**config.mk**
```make
export PLATFORM = asap7
export DESIGN_NAME = lfsr16
export DESIGN_NICKNAME = d
export VERILOG_FILES = /design/src/rtl/lfsr16.sv
export SDC_FILE = /design/constraint.sdc
export NUM_CORES = 1
export LEC_CHECK = 0
export BUFFER_PORTS_ARGS = -buffer_cell BUFx2_ASAP7_75t_R
export CORE_MARGIN = 0.75
export CORE_UTILIZATION = 30
export CORNER = TC
export CTS_BUF_LIST = BUFx4_ASAP7_75t_R BUFx8_ASAP7_75t_R
export DETAILED_ROUTE_END_ITERATION = 12
export GPL_TIMING_DRIVEN = 0
export PLACE_DENSITY = 0.59
export REMOVE_ABC_BUFFERS = 1
export SLEW_MARGIN = 20
export SYNTH_ARGS = -nofsm -noshare
export SYNTH_HDL_FRONTEND = slang
export SYNTH_SLANG_ARGS = --single-unit
```
**constraint.sdc**
```tcl
# times in ps, capacitances in fF
create_clock -name clk -period 130 [get_ports clk]
set_input_delay 6.5 -clock clk [delete_from_list [all_inputs] [get_ports clk]]
set_output_delay 6.5 -clock clk [all_outputs]
set_load 3 [all_outputs]
```
**src/rtl/lfsr16.sv**
```systemverilog
// 16-bit Fibonacci LFSR, taps 16,14,13,11; advances every cycle.
// Ports:
//   clk  in   clock
//   rst  in   synchronous active-high reset, loads seed
//   seed in   16-bit nonzero seed
//   out  out  current LFSR state
module lfsr16 (
  input  logic        clk,
  input  logic        rst,
  input  logic [15:0] seed,
  output logic [15:0] out
);

  always_ff @(posedge clk) begin
    if (rst) begin
      out <= seed;
    end else begin
      out <= {out[14:0], out[15] ^ out[13] ^ out[12] ^ out[10]};
    end
  end

endmodule

```
==> run metrics, run 1 <==
CP Capture Type=primary output; largest net degree at the start of global routing=33; Gate Count Post-Synth=85; hold depth=5; Yosys cell types=12; M3 wire len=78 um; fin nets=167; dpl hpwl=123 um; Reg clk slew, reported paths=19 ps; CP startpoint kind=register; commonest non-fill, non-tap cells in the layout=BUFx2, INVx1, BUFx3, DFFHQNx1, NAND2x1; Area Overhead vs Synth=59.7%; Die Ht=7.32 um; Skew-Pair Late Insertion Delay=50 ps; Post-Route WL=170 um; clk_skew=2.07 ps; Post-Layout Cell Count=190; Worst Tran Pin Value=137 ps; register area=4.67 um2; sequential share of the synthesized area=0.459; CP required=124 ps; main area contributors after synthesis=DFFHQNx1, OA21x2, INVx1, NAND2x1, XNOR2x1; Worst Path Arrival=151 ps; initial core utilization=0.310; DR vias=784; RD Place Congestion=0.459; RSZ-0062 raised after global routing=true; PnR worst setup slack=-27.2 ps; share of layout cells above drive strength 1=0.554; reg2reg path depth=4; post-synth top area cell=DFFHQNx1; H-tree depth=1; Fillers=176; Slew Limit Fails=0; Util after Layout=0.495; Largest register FFs=16; run status=complete, but fails checks; vias in the first global route=797; leading cell type in the layout, fill and taps excluded=BUFx2; M2 wire length=62 um; post-synthesis cell area=10.2 um2; Power Density=24700 nW/um2; FF-to-FF End=out[0]; Ys Warns=1; Worst R2R Setup Slack=-23 ps; Detail Route M4 WL=22 um; failing checks=negative setup slack; # diodes=0; CTS tree=built; WHS=2.01 ps; R2R Path Start=out[13]; Net Sw Power=103 uW; P_leak=0.0131 uW; Min-Delay Endpoint=out[6]; worst rel slew slack=0.573; ANT nets after route=0; clock network fraction of total power=0.278; Switching Fraction=0.257; wire length per cell=0.895 um; Longest Clk Path Bufs=2; Remaining DRCs=0; Top reg by flops=out; syn avg cell area=0.120 um2; dpl cells=156; combinational power share=0.303; Synth top area share=0.459; footprint of the multi-input gates=3.54 um2; DRT iter0 DRCs=18; Yosys reg bits=16; fmax=6360 MHz; Seq pwr share=0.419; CORE AREA=32.8 um2; minimum clock period after layout=157 ps; Max-Cap Viols=0; biggest registers after layout=out x16; CTS Buf Count=3; total chip power=401 uW; post-DR vias/cell=4.13; buffer type at the clock tree root=BUFx4; peak supply drop=0.0142 V; Tot GR Track Use=0.0435; Die X=7.32 um; port buffer count=33; HP Class=input pin to register; hold_sp=seed[6]; critical path type=register to primary output; num ports=34; num rows=21; Tcrit/Tclk final=1.21; clk sinks=16; cell internal pwr=298 uW; Final Hold Fails=0; Final setup viols=18; Die ar.=53.6 um2; Max FO, Critical Path=3; TritonRoute pass-1 iters=2; global-route wire length before repair=292 um; total gr overflow=0
-- power groups by stage --
stage | clock network, uW | logic [uW] | registers (uW)
2_1_floorplan | 0 | 57.0 | 173
3_3_place_gp | 0 | 89.5 | 173
3_5_place_dp | 0 | 90.3 | 173
4_1_cts | 115 | 116 | 168
5_1_grt | 118 | 128 | 169
6_report | 111 | 122 | 168
-- kinds of logic after synthesis --
kind of cell | count (synthesis) | synth area share
flops | 16 | 0.459
simple gates | 16 | 0.138
buf+inv | 34 | 0.192
xor+xnor | 3 | 0.0502
compound gates | 16 | 0.161
-- final cells by class --
cell class	count	share of cell area
flip-flops and latches	16	0.288
multi-input cells	35	0.218
clock buffers	4	0.0296
well taps	42	0.0755
repair buffers	63	0.308
inverters	30	0.0809
-- routing by layer --
layer,track usage,up-vias,part of all wire
M7,0,-,0
M6,0,0,0
M5,0.0119,0,0.035
M4,0.0341,16,0.13
M3,0.0879,40,0.46
M2,0.0803,370,0.36
M1,-,358,-
-- cells in the mapped netlist --
| master | n |
|---|---|
| AO21x1 | 1 |
| BUFx6f | 2 |
| NAND2x1 | 15 |
| BUFx12f | 1 |
| XNOR2x1 | 2 |
| OA21x2 | 14 |
| NOR2x1 | 1 |
| XNOR2x2 | 1 |
| OAI21x1 | 1 |
| INVx1 | 30 |
| DFFHQNx1 | 16 |
| BUFx3 | 1 |
-- per-stage QoR --
stage	instance area [um2]	setup slack, ps	setup TNS, ps
6_report	16.2	-27.2	-268
5_1_grt	16.2	-31.7	-360
4_1_cts	15.9	-27.0	-284
3_5_place_dp	13.2	-19.6	-285
3_3_place_gp	13.2	-17.2	-249
2_1_floorplan	9.52	-14.5	-14.5
-- how the worst max path moves through the flow --
stage	start	to	slack, ps	depth (start not counted)
6_report	out[12]	out[12]	-27	2
5_1_grt	out[12]	out[12]	-32	2
4_1_cts	out[12]	out[12]	-27	2
3_5_place_dp	rst	out[2]	-20	3
3_3_place_gp	rst	out[2]	-17	3
2_1_floorplan	out[12]	out[0]	-14	3
-- critical path, stage by stage, from the launching register on --
cell and delay, ps:
DFFHQNx1 65, INVx1 15, BUFx3 22
-- repair_timing --
action	4_1_cts	5_1_grt
resized for setup	16	0
hold endpoints to repair	16	0
pin swaps	0	0
setup endpoints to repair	17	18
hold buffers	18	0
cloned	0	0
setup buffers	8	4
No activity file was read; power rests on OpenSTA's default activity.
==> inputs of run 2 (changes only) <==
Settings changed: BUFFER_PORTS_ARGS -buffer_cell BUFx2_ASAP7_75t_R to -buffer_cell BUFx4_ASAP7_75t_R.
==> run metrics, run 2 (same netlist as run 1, synthesis figures left out) <==
Post-Layout Cell Count=190 (unchanged); total gr overflow=0 (unchanged); initial core utilization=0.310 (unchanged); Die X=7.32 um (unchanged); CP Capture Type=primary output; wire length per cell=0.963 um (+7.6%); DRT iter0 DRCs=0 (-18); Die ar.=53.6 um2 (unchanged); Remaining DRCs=0 (unchanged); buffer type at the clock tree root=BUFx4; Longest Clk Path Bufs=2 (unchanged); share of layout cells above drive strength 1=0.649 (+0.0946); HP Class=input pin to register; critical path type=register to primary output; Slew Limit Fails=0 (unchanged); Top reg by flops=out; clk_skew=1.64 ps (-0.435 ps); Largest register FFs=16 (unchanged); failing checks=negative setup slack; Tot GR Track Use=0.0486 (+0.00516); Max-Cap Viols=0 (unchanged); dpl cells=156 (unchanged); dpl hpwl=120 um (-2.8%); biggest registers after layout=out x16; Power Density=23900 nW/um2 (-3.3%); RSZ-0062 raised after global routing=true; num ports=34 (unchanged); Final setup viols=19 (+1); RD Place Congestion=0.459 (about the same); Die Ht=7.32 um (unchanged); largest net degree at the start of global routing=33 (unchanged); CTS Buf Count=3 (unchanged); H-tree depth=1 (unchanged); Tcrit/Tclk final=1.20 (-0.0136); run status=complete, but fails checks; Worst Tran Pin Value=78.1 ps (-58.6 ps); Reg clk slew, reported paths=19 ps (about the same); Worst Path Arrival=149 ps (-2 ps); num rows=21 (unchanged); Max FO, Critical Path=2 (-1); worst rel slew slack=0.756 (+0.183); Worst R2R Setup Slack=-24 ps (about the same); Util after Layout=0.548 (+0.0530); commonest non-fill, non-tap cells in the layout=BUFx4, BUFx2, INVx1, BUFx6f, DFFHQNx1; Sum Neg Setup Slack=-256 ps (+12.5 ps); clk sinks=16 (unchanged); TritonRoute pass-1 iters=1 (-1); peak supply drop=0.0134 V (-5.6%); Final Hold Fails=0 (unchanged); port buffer count=33 (unchanged); CP required=124 ps (about the same); CP startpoint kind=register; Post-Route WL=183 um (+7.6%); fin nets=167 (unchanged); Area Overhead vs Synth=76.8%; WHS=0.961 ps (-1.05 ps); minimum clock period after layout=155 ps (-1.77 ps); PnR worst setup slack=-25.4 ps (+1.77 ps); CORE AREA=32.8 um2 (unchanged); global-route wire length before repair=323 um (+11%); post-DR vias/cell=4.28 (+3.7%); Skew-Pair Late Insertion Delay=50 ps (about the same); leading cell type in the layout, fill and taps excluded=BUFx4; # diodes=0 (unchanged); vias in the first global route=854 (+7.2%); P_leak=0.0162 uW (+23%); DR vias=813 (+3.7%); CTS tree=built; ANT nets after route=0 (unchanged); fmax=6430 MHz (+1.1%)
[run 2: worst paths after layout]
path / start / to / depth (start not counted)
setup / recovery: out[10] / out[10] / 2
hold / removal: seed[13] / out[13] / 3
setup reg to reg: out[12] / out[0] / 4
hold reg to reg: out[5] / out[6] / 2
[run 2: through the flow]
stage | instance area [um2] | power, uW | setup WS, ps
2_1_floorplan | 9.52 | 230 | -14.5
5_1_grt | 18.0 | 444 | -31.5
3_3_place_gp | 14.1 | 277 | -17.2
4_1_cts | 17.3 | 421 | -26.2
6_report | 18.0 | 429 | -25.4
3_5_place_dp | 14.1 | 278 | -18.7
[run 2: power by group]
group          internal (uW)  switching [uW]  leakage [uW]
sequential               162            8.32       0.00366
clock                   67.2            44.7      0.000597
combinational           89.1            57.7        0.0119
[run 2: what timing repair did]
| item | in CTS | in global routing |
|---|---|---|
| hold buffers | 18 | 0 |
| setup endpoints to repair | 17 | 18 |
| resized for setup | 35 | 12 |
| pin swaps | 1 | 1 |
| setup buffers | 7 | 5 |
| endpoints found under the hold margin | 16 | 0 |
[run 2: area by class of cell]
type / instances / area [um2]
clock buffer: 4 / 0.481
fill: 174 / 14.8
inverter: 30 / 1.50
multi-input combinational: 35 / 3.60
sequential: 16 / 4.67
tap: 42 / 1.22
timing repair buffer: 63 / 6.49
[run 2: metal layers]
layer	track usage	part of all wire	vias up	routed length, um
M7	0	0	-	0
M6	0	0	0	0
M5	0.0273	0.071	0	13
M4	0.0268	0.10	20	19
M3	0.0955	0.45	51	83
M2	0.0914	0.36	384	65
M1	-	-	358	-
[run 2: worst max-delay path: stages, from the launching register on]
cell and delay (ps):
DFFHQNx1 58, INVx1 20, BUFx6f 21
